**config.mk**
```make
export PLATFORM = asap7
export DESIGN_NAME = ad9228_lvds_emulator_tx
export DESIGN_NICKNAME = d
export VERILOG_FILES = /design/src/rtl/ad9228_lvds_emulator_tx.sv
export SDC_FILE = /design/constraint.sdc
export NUM_CORES = 1
export LEC_CHECK = 0
export BUFFER_PORTS_ARGS = -buffer_cell BUFx4_ASAP7_75t_R
export CAP_MARGIN = 20
export CELL_PAD_IN_SITES_DETAIL_PLACEMENT = 1
export CELL_PAD_IN_SITES_GLOBAL_PLACEMENT = 1
export CORE_ASPECT_RATIO = 0.6
export CORE_MARGIN = 0.75
export CORE_UTILIZATION = 42
export CORNER = TC
export CTS_CLUSTER_DIAMETER = 30
export DETAILED_ROUTE_END_ITERATION = 7
export PLACE_DENSITY_LB_ADDON = 0.1
export SLEW_MARGIN = 0
export SYNTH_ARGS = -nofsm -noshare
export SYNTH_HDL_FRONTEND = slang
export SYNTH_SLANG_ARGS = --single-unit
```
**constraint.sdc**
```tcl
# times in ps, capacitances in fF
create_clock -name clk -period 300 [get_ports clk]
set_input_delay 45 -clock clk [delete_from_list [all_inputs] [get_ports clk]]
set_output_delay 45 -clock clk [all_outputs]
set_load 3 [all_outputs]
```
**src/rtl/ad9228_lvds_emulator_tx.sv**
```systemverilog
// AD9228-style serializer: parallel per-channel samples go out MSB first on the data lanes,
// framed by FCO and clocked by DCO, with one bit per clk cycle.
module ad9228_lvds_emulator_tx #(
   parameter int                    NUM_CHANNELS = 4,
   parameter int                    DATA_WIDTH   = 12,
   parameter logic [DATA_WIDTH-1:0] IDLE_WORD    = 12'h800,
   parameter int                    CNT_WIDTH    = 16
) (
   input  logic                                 clk,
   input  logic                                 rstn,
   input  logic                                 enable,
   input  logic                                 test_mode,
   input  logic [NUM_CHANNELS*DATA_WIDTH-1:0]   s_data,
   input  logic                                 s_valid,
   output logic                                 s_ready,
   output logic [NUM_CHANNELS-1:0]              dout,
   output logic                                 fco,
   output logic                                 dco,
   output logic                                 frame_start,
   output logic                                 busy,
   output logic [CNT_WIDTH-1:0]                 underrun_cnt
);

   localparam int                    CW       = $clog2(DATA_WIDTH);
   localparam logic [CW-1:0]         LAST_BIT = CW'(DATA_WIDTH - 1);
   localparam logic [CW-1:0]         PRE_LAST = CW'(DATA_WIDTH - 2);
   localparam logic [CW-1:0]         HALF     = CW'(DATA_WIDTH / 2);
   localparam logic [CW-1:0]         BIT_ONE  = {{(CW-1){1'b0}}, 1'b1};
   localparam logic [DATA_WIDTH-1:0] RAMP_ONE = {{(DATA_WIDTH-1){1'b0}}, 1'b1};
   localparam logic [CNT_WIDTH-1:0]  CNT_ONE  = {{(CNT_WIDTH-1){1'b0}}, 1'b1};

   typedef enum logic [1:0] {
      S_IDLE = 2'd0,
      S_LOAD = 2'd1,
      S_RUN  = 2'd2
   } state_t;

   function automatic logic [CNT_WIDTH-1:0] sat_inc(input logic [CNT_WIDTH-1:0] v);
      if (&v) begin
         sat_inc = v;
      end else begin
         sat_inc = v + CNT_ONE;
      end
   endfunction

   state_t                                       state_q, state_d;
   logic [CW-1:0]                                bit_cnt_q, bit_cnt_d;
   logic [NUM_CHANNELS-1:0][DATA_WIDTH-1:0]      shift_q, shift_d;
   logic [DATA_WIDTH-1:0]                        ramp_q, ramp_d;
   logic [CNT_WIDTH-1:0]                         underrun_q, underrun_d;
   logic [NUM_CHANNELS-1:0]                      dout_q, dout_d;
   logic                                         fco_q, fco_d;
   logic                                         dco_q, dco_d;
   logic                                         fs_q, fs_d;
   logic                                         busy_q, busy_d;
   logic                                         s_ready_q, s_ready_d;
   // go/tm hold the enable and test_mode values captured together with s_ready,
   // so the boundary decision always agrees with the handshake the source saw.
   logic                                         go_q, go_d;
   logic                                         tm_q, tm_d;

   logic                                         last_bit_s;
   logic                                         start_s;
   logic                                         accept_s;
   logic                                         underrun_s;
   logic [NUM_CHANNELS-1:0][DATA_WIDTH-1:0]      frame_word_s;

   // Frame-boundary decode and per-lane selection of the next frame word.
   always_comb begin
      last_bit_s = (state_q == S_RUN) && (bit_cnt_q == LAST_BIT);
      start_s    = (state_q == S_LOAD) || (last_bit_s && go_q);
      accept_s   = s_valid && s_ready_q;
      underrun_s = !tm_q && !accept_s;
      for (int i = 0; i < NUM_CHANNELS; i++) begin
         if (tm_q) begin
            frame_word_s[i] = ramp_q;
         end else if (accept_s) begin
            frame_word_s[i] = s_data[i*DATA_WIDTH +: DATA_WIDTH];
         end else begin
            frame_word_s[i] = IDLE_WORD;
         end
      end
   end

   // Next-state and registered-output computation.
   always_comb begin
      state_d    = state_q;
      bit_cnt_d  = bit_cnt_q;
      shift_d    = shift_q;
      ramp_d     = ramp_q;
      underrun_d = underrun_q;
      dout_d     = dout_q;
      fco_d      = fco_q;
      dco_d      = dco_q;
      fs_d       = 1'b0;
      busy_d     = busy_q;
      s_ready_d  = 1'b0;
      go_d       = go_q;
      tm_d       = tm_q;

      case (state_q)
         S_IDLE: begin
            bit_cnt_d = '0;
            dout_d    = '0;
            fco_d     = 1'b0;
            dco_d     = 1'b0;
            busy_d    = 1'b0;
            if (enable) begin
               state_d   = S_LOAD;
               s_ready_d = !test_mode;
               go_d      = 1'b1;
               tm_d      = test_mode;
            end else begin
               state_d   = S_IDLE;
            end
         end

         S_LOAD, S_RUN: begin
            if (start_s) begin
               // The output flops take the MSB directly so bit 0 follows acceptance by one cycle.
               state_d   = S_RUN;
               bit_cnt_d = '0;
               for (int i = 0; i < NUM_CHANNELS; i++) begin
                  dout_d[i]  = frame_word_s[i][DATA_WIDTH-1];
                  shift_d[i] = {frame_word_s[i][DATA_WIDTH-2:0], 1'b0};
               end
               fco_d  = 1'b1;
               dco_d  = 1'b1;
               fs_d   = 1'b1;
               busy_d = 1'b1;
               if (tm_q) begin
                  ramp_d = ramp_q + RAMP_ONE;
               end else begin
                  ramp_d = ramp_q;
               end
               if (underrun_s) begin
                  underrun_d = sat_inc(underrun_q);
               end else begin
                  underrun_d = underrun_q;
               end
            end else if (last_bit_s) begin
               state_d   = S_IDLE;
               bit_cnt_d = '0;
               dout_d    = '0;
               fco_d     = 1'b0;
               dco_d     = 1'b0;
               busy_d    = 1'b0;
            end else begin
               state_d   = S_RUN;
               bit_cnt_d = bit_cnt_q + BIT_ONE;
               for (int i = 0; i < NUM_CHANNELS; i++) begin
                  dout_d[i]  = shift_q[i][DATA_WIDTH-1];
                  shift_d[i] = {shift_q[i][DATA_WIDTH-2:0], 1'b0};
               end
               fco_d  = (bit_cnt_d < HALF);
               dco_d  = ~bit_cnt_d[0];
               busy_d = 1'b1;
               if (bit_cnt_q == PRE_LAST) begin
                  s_ready_d = enable && !test_mode;
                  go_d      = enable;
                  tm_d      = test_mode;
               end else begin
                  s_ready_d = 1'b0;
               end
            end
         end

         default: begin
            state_d   = S_IDLE;
            bit_cnt_d = '0;
            dout_d    = '0;
            fco_d     = 1'b0;
            dco_d     = 1'b0;
            busy_d    = 1'b0;
         end
      endcase
   end

   // State and output registers.
   always_ff @(posedge clk or negedge rstn) begin
      if (!rstn) begin
         state_q    <= S_IDLE;
         bit_cnt_q  <= '0;
         shift_q    <= '0;
         ramp_q     <= '0;
         underrun_q <= '0;
         dout_q     <= '0;
         fco_q      <= 1'b0;
         dco_q      <= 1'b0;
         fs_q       <= 1'b0;
         busy_q     <= 1'b0;
         s_ready_q  <= 1'b0;
         go_q       <= 1'b0;
         tm_q       <= 1'b0;
      end else begin
         state_q    <= state_d;
         bit_cnt_q  <= bit_cnt_d;
         shift_q    <= shift_d;
         ramp_q     <= ramp_d;
         underrun_q <= underrun_d;
         dout_q     <= dout_d;
         fco_q      <= fco_d;
         dco_q      <= dco_d;
         fs_q       <= fs_d;
         busy_q     <= busy_d;
         s_ready_q  <= s_ready_d;
         go_q       <= go_d;
         tm_q       <= tm_d;
      end
   end

   assign s_ready      = s_ready_q;
   assign dout         = dout_q;
   assign fco          = fco_q;
   assign dco          = dco_q;
   assign frame_start  = fs_q;
   assign busy         = busy_q;
   assign underrun_cnt = underrun_q;

endmodule

```
* After elaboration in Yosys (flattened, before gate mapping)
Cells that the tools add are included.
** Word-level totals
- Register bits :: 93
- Logic and storage cells :: 94
** Cells by class
- Add/subtract/negate cells :: 3
- $lt $le $gt $ge :: 1
- Equality and inequality tests :: 9
- Mux-type cells :: 46
- Bitwise operators :: 2
- Reduce and logical (&&, ||, !) cells :: 17
** Operators by type and width (count)
- $mux W12 :: 8
- $mux W48 :: 2
- $mux W1 :: 24
- $mux W4 :: 6
- $add A16 B1 Y16 const B :: 1
- $reduce_and A16 Y1 :: 1
- $add A12 B1 Y12 const B :: 1
- $eq A4 B4 Y1 const B :: 2
- $ne A2 B2 Y1 const B :: 4
- $pmux W1 S2 :: 3
- $logic_and A1 B1 Y1 :: 5
- $reduce_and A5 Y1 :: 1
- $add A4 B1 Y4 const B :: 1
- $lt A4 B3 Y1 const B :: 1
- $mux W2 :: 2
- $pmux W2 S2 :: 1
- $reduce_and A4 Y1 :: 1
- $logic_not A1 Y1 :: 3
- $reduce_and A3 Y1 :: 1
- $eq A2 B1 Y1 const B :: 1
- $eq A2 B2 Y1 const B :: 1
- $logic_not A2 Y1 :: 1
- $ne A2 B1 Y1 const B :: 1
- $not A1 Y1 :: 2
- other kinds (4) :: 4

* Longest topological paths before layout
Gate-level depths: netlist of run 1.
- Word-level depth :: 6
- Depth in mapped cells :: 7

* Worst setup path before layout of run 1
Ideal clock, no wire load.
- Path type :: reg2reg
- Start :: reg bit_cnt_q[0]
- End :: reg ramp_q[8]
- Library setup time :: 18.9 ps
- Arrival time :: 309.4 ps
- Path slack :: -28.4 ps
- Stages on the path, launching flop included :: 7
- Period minus slack after synthesis :: 328.4 ps
- Cell sequence :: DFFASRHQNx1 OR3x1 OR5x1 AND2x4 BUFx3 OR5x1 XOR2x2
** Between the ends
- Longest elaborated chain between the ends :: 5
** Ends and longest elaborated chain
- from (decl) :: line 47 : logic [CW-1:0] bit_cnt_q, bit_cnt_d;
- from (signal assigned) :: line 197 : bit_cnt_q <= bit_cnt_d;
- $eq A4 B4 Y1 :: line 70 : last_bit_s = (state_q == S_RUN) && (bit_cnt_q == LAST_BIT);
- $logic_and A1 B1 Y1 :: line 70
- $logic_and A1 B1 Y1 :: line 71 : start_s = (state_q == S_LOAD) || (last_bit_s && go_q);
- $logic_or A1 B1 Y1 :: line 71
- $reduce_and A3 Y1 (no line)
- to (signal assigned) :: line 199 : ramp_q <= ramp_d;
- to (decl) :: line 49 : logic [DATA_WIDTH-1:0] ramp_q, ramp_d;
Every way passes these cells.
A chain may end at the register's enable or synchronous reset.

* Worst setup path after layout of run 1
- Start :: reg bit_cnt_q[3]
- End :: reg underrun_q[9] (netlist: underrun_cnt[9])
** Between the ends
- Longest elaborated chain between the ends :: 5
** Ends and longest elaborated chain
- $eq A4 B4 Y1 :: line 70
- $logic_and A1 B1 Y1 :: line 70
- $logic_and A1 B1 Y1 :: line 71
- $logic_or A1 B1 Y1 :: line 71
- $reduce_and A4 Y1 (no line)
- to (signal assigned) :: line 200 : underrun_q <= underrun_d;
- to (decl) :: line 50 : logic [CNT_WIDTH-1:0] underrun_q, underrun_d;
Every way passes these cells.

==> impl_metrics.ini, run 1 <==
[status]
status = complete, no violations

[detailed_routing]
drtIter0Drc = 80
antenna_left = 0
first_pass_iters = 4
wl_m2_um = 690
routedWlPerCell_um = 2.19
via_count = 5520
wirelength_mm = 1.68
via_per_inst = 7.21
m3_length_um = 762
m4_length_um = 183
drc = 0

[layout]
diodes = 0
nets = 742
area_growth_pct = 26.1
multi_input_area_sq_um = 31.3
final_area_sq_um = 88.8
layout-drive-gt1-share = 0.333
final_util = 0.548
n_fill_cell = 1167
register_area_sq_um = 33.4

[floorplan]
num_io_pins = 78
die_area_sq_um = 210
die-height_um = 11.5
start_util = 0.434
die_w_um = 18.2
core_area_sq_um = 162
rows = 36

[global_routing]
grt_usage = 0.0987
grt_max_degree = 48
grt_pass1_wl_mm = 2.64
grt-ovfl-total = 0
first_global_vias = 5156

[logic_synthesis]
ys_seq_elements = 88
netlist_area_sq_um = 70.4
ys_warn_count = 1
syn_area_per_cell_sq_um = 0.141
async_flop_share = 1.00
ys_top_cells_by_count = AO21x1 (88), DFFASRHQNx1 (88), INVx1 (74)
synth.top_cell.area_share = 0.474
ys_top_cells_by_area = DFFASRHQNx1 (47%), AO21x1 (11%), OA211x2 (6.5%), OR3x1 (6.3%), INVx1 (4.6%)
yosysUniqueCellTypes = 30
synth-main-ff-cell = DFFASRHQNx1
ys_seq_area_frac = 0.474
syn_inst = 501
synth_top_area_cell = DFFASRHQNx1

[sta]
drv_slew = 0
tns_ps = 0
rsz0062_at_grt = true
fin_crit_sh = 0.998
worst_pin_slew_ps = 128
fmaxAchievable_ghz = 3.34
min_period_ps = 299
final_hold_viol_count = 0
whs_ps = 7.75
skew_ps = 4.63
setup_viol = 0
slew_headroom = 0.599

[critical_path]
worstPathArrival_ps = 346
crit_chain = OR3x1 > OR5x1 > AO221x1 > BUFx6f > OR4x1 > XNOR2x1
critPathTopFamily = simple AND/OR/NAND/NOR gates
crit_buf_inv = 1
path_max_fanout = 10
start_kind = flop
rrSetupSlack_ps = 0.6
crit_required_ps = 346
critPathCaptureType = flop
critPathMaxStageDelay_ps = 65
path_class = flop to flop
slowest_stage = DFFASRHQNx1

[cts]
tritoncts = done
clk_latency_ps = 65
cts_root_buf = BUFx4
clock_sinks = 88
cts_buffers = 9
clkSlewWorstSetupHoldPaths_ps = 27
h-tree-depth = 3
cts_buffer_depth = 2

[placement]
place_area_sq_um = 85.7
io_buffers = 77
detailed_place_hpwl_mm = 1.21
gp_routability_congestion = 0.540

[hold_path]
min_path_type = primary input to flop

[job]
drv_cap = 0

[power]
p_leak_nw = 70.3
design_power_total_mw = 1.85
powerDensity_mw_per_mm2 = 20900
vdd_ir_drop_max_mv = 7.93
-- cells by family (layout without fill, tap and decap cells) --
family,count (synthesis),in the layout,share of synthesized area
and+or+nand+nor,123,123,0.161
xor gates and xnor gates,23,23,0.0540
other,1,88,0.000621
buffers and inverters,108,214,0.0820
DFF,88,88,0.474
AOI/OAI and AO/OA,158,158,0.228
-- final timing paths --
| kind | startpoint | to | cells after the start |
|---|---|---|---|
| max | bit_cnt_q[3]$_DFF_PN0_ | underrun_cnt[9]$_DFFE_PN0P_ | 6 |
| min in group asynchronous | rstn | underrun_cnt[5]$_DFFE_PN0P_ | 2 |
| min reg2reg | underrun_cnt[15]$_DFFE_PN0P_ | underrun_cnt[15]$_DFFE_PN0P_ | 1 |
| max in group asynchronous | rstn | dout[1]$_DFF_PN0_ | 3 |
| max reg2reg | bit_cnt_q[3]$_DFF_PN0_ | underrun_cnt[9]$_DFFE_PN0P_ | 6 |
| min | test_mode | s_ready$_DFF_PN0_ | 3 |
-- tightest hold or removal path, stage by stage --
cell and delay, ps:
BUFx4 19, INVx1 9, AND3x1 16
-- layout by cell type (no fill, tap or decap), types with 10 or more instances in the layout --
master       synthesis  final
OR3x1               51     51
TIEHIx1              1     88
OR4x1               11     11
DFFASRHQNx1         88     88
XOR2x2              10     10
NOR2x1              22     22
BUFx3                1     28
BUFx4                0     87
AO21x1              88     86
AND2x2              15     14
INVx1               74     74
OA21x2              15     15
OA211x2             39     39
-- registers in the layout, indices dropped and copies added (netlist names) --
| name | flops |
|---|---|
| shift_q | 44 |
| tm_q | 1 |
| underrun_cnt | 16 |
| dout | 4 |
| bit_cnt_q | 4 |
| dco | 1 |
| busy | 1 |
| frame_start | 1 |
| state_q | 1 |
| go_q | 1 |
| s_ready | 1 |
| fco | 1 |
| ramp_q | 12 |
-- power by group --
group          internal, mW  total [mW]  switching, mW
clock                0.0840       0.201          0.117
combinational         0.583        1.06          0.480
sequential            0.528       0.590         0.0618
-- layer usage --
layer	vias to the layer above	global-route usage	part of all wire
M2	3135	0.249	0.41
M4	57	0.0349	0.11
M3	332	0.184	0.45
M7	-	0	0
M5	0	0.0187	0.024
M6	0	0	0
M1	1996	-	-
-- metrics by stage --
step,std cells,worst slack [ps]
2_1_floorplan,588,-14.8
3_3_place_gp,742,5.63
3_5_place_dp,742,1.01
4_1_cts,761,-0.172
5_1_grt,766,-11.4
6_report,766,0.625
-- layout make-up --
| cell class | instances | share of cell area |
|---|---|---|
| multi-input combinational | 304 | 0.353 |
| sequential | 88 | 0.376 |
| tap | 72 | 0.0236 |
| tie | 88 | 0.0433 |
| clock inverter | 2 | 0.00181 |
| clock buffer | 14 | 0.0159 |
| inverter | 76 | 0.0382 |
| timing repair buffer | 122 | 0.149 |
-- repair_timing --
item	in CTS	in global routing
endpoints found under the hold margin	0	5
resized for setup	1	15
gates cloned	0	2
setup endpoints to repair	5	57
pin swaps	2	10
hold buffers	0	2
setup buffers	3	1
No activity file was read; power rests on OpenSTA's default activity.
==> run 2, diff against run 1 <==
- SETUP_SLACK_MARGIN: default -> 10.0
- clock period: 300 -> 250 ps (I/O delays scaled with it)
==> run 2 against run 1 <==
Net effect: the flow now finishes with violations (negative setup slack); global-route usage up 0.79 points; via count increased by 3.6%; core utilization rose by 3.5 points; die area unchanged; hold slack better by 4.4 ps; largest power group unchanged.
==> impl_metrics.ini, run 2 (synthesis gave the netlist of run 1 again) <==
[floorplan]
die-height_um = 11.5
num_io_pins = 78
start_util = 0.434
die_w_um = 18.2
die_area_sq_um = 210
rows = 36
core_area_sq_um = 162

[placement]
io_buffers = 77
detailed_place_hpwl_mm = 1.26
gp_routability_congestion = 0.541

[cts]
h-tree-depth = 3
cts_root_buf = BUFx4
cts_buffer_depth = 2
clkSlewWorstSetupHoldPaths_ps = 27
cts_buffers = 9
clk_latency_ps = 65
clock_sinks = 88
tritoncts = done

[critical_path]
r2r_end = ramp_q[10]$_DFFE_PN0P_
start_kind = flop
critPathCaptureType = flop
crit_required_ps = 299
path_class = flop to flop
rrSetupSlack_ps = -54
timing.rr.start = bit_cnt_q[1]$_DFF_PN0_
worstPathArrival_ps = 353
reg2regPathDepth = 6
path_max_fanout = 5

[sta]
whs_ps = 12.1
slew_headroom = 0.653
drv_slew = 0
fmaxAchievable_ghz = 3.28
tns_ps = -3246
min_period_ps = 304
fin_crit_sh = 1.22
setup_viol = 80
skew_ps = 4.76
worst_pin_slew_ps = 111
timing.final.ws_setup_ps = -54.5
rsz0062_at_grt = true
final_hold_viol_count = 0

[hold_path]
whs_path_depth = 3
holdPathEnd = state_q[0]$_DFF_PN0_
min_path_type = primary input to flop
hp-start = enable

[layout]
layout-drive-gt1-share = 0.394
nets = 790
top_register = shift_q
area_growth_pct = 34.2
final_util = 0.583
diodes = 0
most-common-layout-cells = DFFASRHQNx1 (88), TIEHIx1 (88), AO21x1 (86), BUFx4 (80), INVx1 (65)
largest_register_ffs = 44

[global_routing]
grt_max_degree = 39
grt-ovfl-total = 0
grt_usage = 0.107
grt_pass1_wl_mm = 2.83
first_global_vias = 5515

[detailed_routing]
wirelength_mm = 1.80
drtIter0Drc = 167
first_pass_iters = 4
via_count = 5717
antenna_left = 0
routedWlPerCell_um = 2.21
drc = 0
via_per_inst = 7.02

[power]
vdd_ir_drop_max_mv = 9.59
powerDensity_mw_per_mm2 = 25300
p_leak_nw = 81.4

[status]
violations = negative setup slack
status = finished with violations

[job]
drv_cap = 0
## run 2: worst max path at each step
stage                     cells past startpoint                   start  slack (ps)                      to
after floorplan                               6  bit_cnt_q[0]$_DFF_PN0_         -65   ramp_q[8]$_DFFE_PN0P_
after global placement                        6  bit_cnt_q[1]$_DFF_PN0_         -47  ramp_q[10]$_DFFE_PN0P_
after detailed placement                      6  bit_cnt_q[3]$_DFF_PN0_         -54  ramp_q[10]$_DFFE_PN0P_
after CTS                                     6  bit_cnt_q[3]$_DFF_PN0_         -55  ramp_q[10]$_DFFE_PN0P_
after global routing                          6  bit_cnt_q[1]$_DFF_PN0_         -64  ramp_q[10]$_DFFE_PN0P_
final                                         6  bit_cnt_q[1]$_DFF_PN0_         -54  ramp_q[10]$_DFFE_PN0P_
## run 2: routing by layer
layer | GRT usage | routed length (um) | vias up
M1 | - | - | 2090
M2 | 0.262 | 725 | 3209
M3 | 0.205 | 834 | 356
M4 | 0.0354 | 187 | 62
M5 | 0.0228 | 48 | 0
M6 | 0 | 0 | 0
M7 | 0 | 0 | -
## run 2: timing repair
item / in CTS / in global routing
setup buffers: 16 / 14
hold buffers: 5 / 2
cloned: 6 / 0
resized for setup: 49 / 15
hold endpoints to repair: 41 / 5
pin swaps: 21 / 14
setup endpoints to repair: 86 / 95
## run 2: final cells by class
type	instances	area, sq um
repair buffers	170	18.2
fillers	1188	67.7
clock buffers	13	1.55
inverters	76	3.60
multi-input cells	304	31.6
clock inverters	3	0.277
tie cells	88	3.85
flip-flops and latches	88	33.4
well taps	72	2.10
## run 2: report_power, final
part           internal, mW  switching (mW)  leakage [nW]
clock network         0.119           0.147          2.26
registers             0.633          0.0689          15.2
logic                 0.801           0.624          64.0
## run 2: critical path, cell delays in order, from the launching register on
cell and delay, ps:
DFFASRHQNx1 66, OR3x1 37, OR5x1 56, BUFx3 28
AO211x2 26, OR5x1 40, XOR2x2 35
## run 2: stage by stage
stage / power, mW / std cells / instance area (sq um) / worst slack [ps]
floorplan: 1.71 / 588 / 74.7 / -64.7
finish: 2.39 / 814 / 94.5 / -54.5
detailed placement: 2.02 / 766 / 88.1 / -53.8
global route: 2.48 / 814 / 94.5 / -63.7
CTS: 2.37 / 809 / 93.7 / -55.0
global placement: 2.00 / 766 / 88.1 / -47.4
==> run 3, diff against run 2 <==
- PLACE_DENSITY: default -> 0.77
- PLACE_DENSITY_LB_ADDON: 0.1 -> default
==> run 3 against run 2 <==
Net effect: the run still ends with negative setup slack unresolved; via count grew 3.4%; global-route usage up 0.39 points; first-iteration DRC count fell by 6.6%; sequential share of layout area shrank 0.31 points; core utilization is 0.51 points higher; worst setup slack worse by 1.5 ps; critical path depth grew 2; critical endpoint is now shift_q[5]$_DFFE_PN0P_; critical path type unchanged.
==> impl_metrics.ini, run 3 (synthesis gave the netlist of run 1 again) <==
[detailed_routing]
routedWlPerCell_um = 2.30
drc = 0
via_count = 5913
drtIter0Drc = 156
antenna_left = 0
first_pass_iters = 4
m3_length_um = 880
m4_length_um = 222
wirelength_mm = 1.90
wl_m2_um = 754
via_per_inst = 7.15

[critical_path]
crit_buf_inv = 3
start_kind = flop
crit_chain = OR3x1 > BUFx3 > OA211x2 > BUFx6f > BUFx6f > OR3x1 > OA211x2 > AO21x1
worstSetupPathDepth = 8
crit_path_end = shift_q[5]$_DFFE_PN0P_
slowest_stage = DFFASRHQNx1
critPathMaxStageDelay_ps = 65
path_class = flop to flop
timing.rr.start = bit_cnt_q[3]$_DFF_PN0_
rrSetupSlack_ps = -56
r2r_end = shift_q[5]$_DFFE_PN0P_
worstPathArrival_ps = 366
critPathCaptureType = flop
crit_required_ps = 310
critPathLaunch = bit_cnt_q[3]$_DFF_PN0_
reg2regPathDepth = 8
critPathTopFamily = compound AO/OA/AOI/OAI gates
path_max_fanout = 5

[placement]
gp_routability_congestion = 0.535
detailed_place_hpwl_mm = 1.32
dp.cells = 773
place_area_sq_um = 88.7
io_buffers = 77
dp_slack_ps = -53.2

[cts]
cts_buffers = 9
clock_sinks = 88
h-tree-depth = 3
clkSlewWorstSetupHoldPaths_ps = 27
clk_latency_ps = 66
cts_root_buf = BUFx4
cts_buffer_depth = 2
tritoncts = done

[power]
powerDensity_mw_per_mm2 = 25700
internal-power_mw = 1.58
vdd_ir_drop_max_mv = 9.55
p_switching_mw = 0.872
comb_power_share = 0.609
p_leak_nw = 81.5
swShare = 0.356
clockPowerShare = 0.104
power.share.sequential = 0.286
design_power_total_mw = 2.45

[job]
drv_cap = 0

[sta]
skew_ps = 4.91
tns_ps = -3431
fmaxAchievable_ghz = 3.27
setup_viol = 80
fin_crit_sh = 1.22
drv_slew = 0
rsz0062_at_grt = true
slew_headroom = 0.667
whs_ps = 11.3
worst_pin_slew_ps = 106
min_period_ps = 306
final_hold_viol_count = 0
timing.final.ws_setup_ps = -56.0

[hold_path]
min_path_type = primary input to flop

[layout]
area_growth_pct = 35.4
n_fill_cell = 1171
diodes = 0
final_util = 0.588
final_area_sq_um = 95.3
layout-drive-gt1-share = 0.404
fin_cells = 827
top_register = shift_q
nets = 803
most-common-layout-cells = DFFASRHQNx1 (88), TIEHIx1 (88), AO21x1 (86), BUFx4 (79), BUFx3 (68)
largest_register_ffs = 44

[global_routing]
use_m2 = 0.288
grt_max_degree = 38
grt_usage = 0.111
first_global_vias = 5436
busiest_layer = M2
grt_pass1_wl_mm = 2.92
use_m4 = 0.0288
grt-ovfl-total = 0
grt_util_m3 = 0.207

[status]
status = finished with violations
violations = negative setup slack

[floorplan]
die-height_um = 11.5
die_area_sq_um = 210
die_w_um = 18.2
start_util = 0.434
core_area_sq_um = 162
num_io_pins = 78
rows = 36
## run 3: worst min-delay path by stage
| stage | start | to | slack, ps | cells after the start |
|---|---|---|---|---|
| after floorplan | rstn | bit_cnt_q[0]$_DFF_PN0_ | 16 | 0 |
| after global placement | rstn | underrun_cnt[7]$_DFFE_PN0P_ | 61 | 1 |
| after detailed placement | rstn | underrun_cnt[7]$_DFFE_PN0P_ | 60 | 1 |
| after CTS | s_data[12] | shift_q[13]$_DFFE_PN0P_ | 0.2 | 2 |
| after global routing | test_mode | tm_q$_DFFE_PN0P_ | 9 | 4 |
| final | test_mode | tm_q$_DFFE_PN0P_ | 11 | 4 |
## run 3: cell type report
class	instances	area [sq um]	share of cell area
sequential	88	33.4	0.350
multi-input combinational	304	31.7	0.333
timing repair buffer	182	19.0	0.199
inverter	76	3.59	0.0376
tie	88	3.85	0.0404
timing repair inverter	1	0.0875	0.000918
tap	72	2.10	0.0220
clock buffer	12	1.37	0.0144
clock inverter	4	0.321	0.00336
## run 3: tightest hold or removal path, cell delays in order
cell     delay, ps
BUFx4           22
INVx1           11
NAND2x1          9
OA21x2          15
## run 3: routing by layer
layer / share of wire / up-vias
M1: - / 2115
M2: 0.40 / 3314
M3: 0.46 / 426
M4: 0.12 / 58
M5: 0.022 / 0
M6: 0 / 0
M7: 0 / -
## run 3: power by group through the flow
stage          Sequential (mW)  Combinational (mW)  Clock, mW
2_1_floorplan            0.736               0.976          0
3_3_place_gp             0.713                1.29          0
3_5_place_dp             0.716                1.31          0
4_1_cts                  0.703                1.45      0.255
5_1_grt                  0.710                1.55      0.269
6_report                 0.702                1.49      0.255
## run 3: what timing repair did
action / 4_1_cts / 5_1_grt
gates resized for setup: 45 / 18
endpoints found under the hold margin: 39 / 1
pin swaps: 33 / 28
gates cloned: 8 / 1
hold buffers: 7 / 1
setup endpoints to repair: 89 / 95
setup buffers: 14 / 13
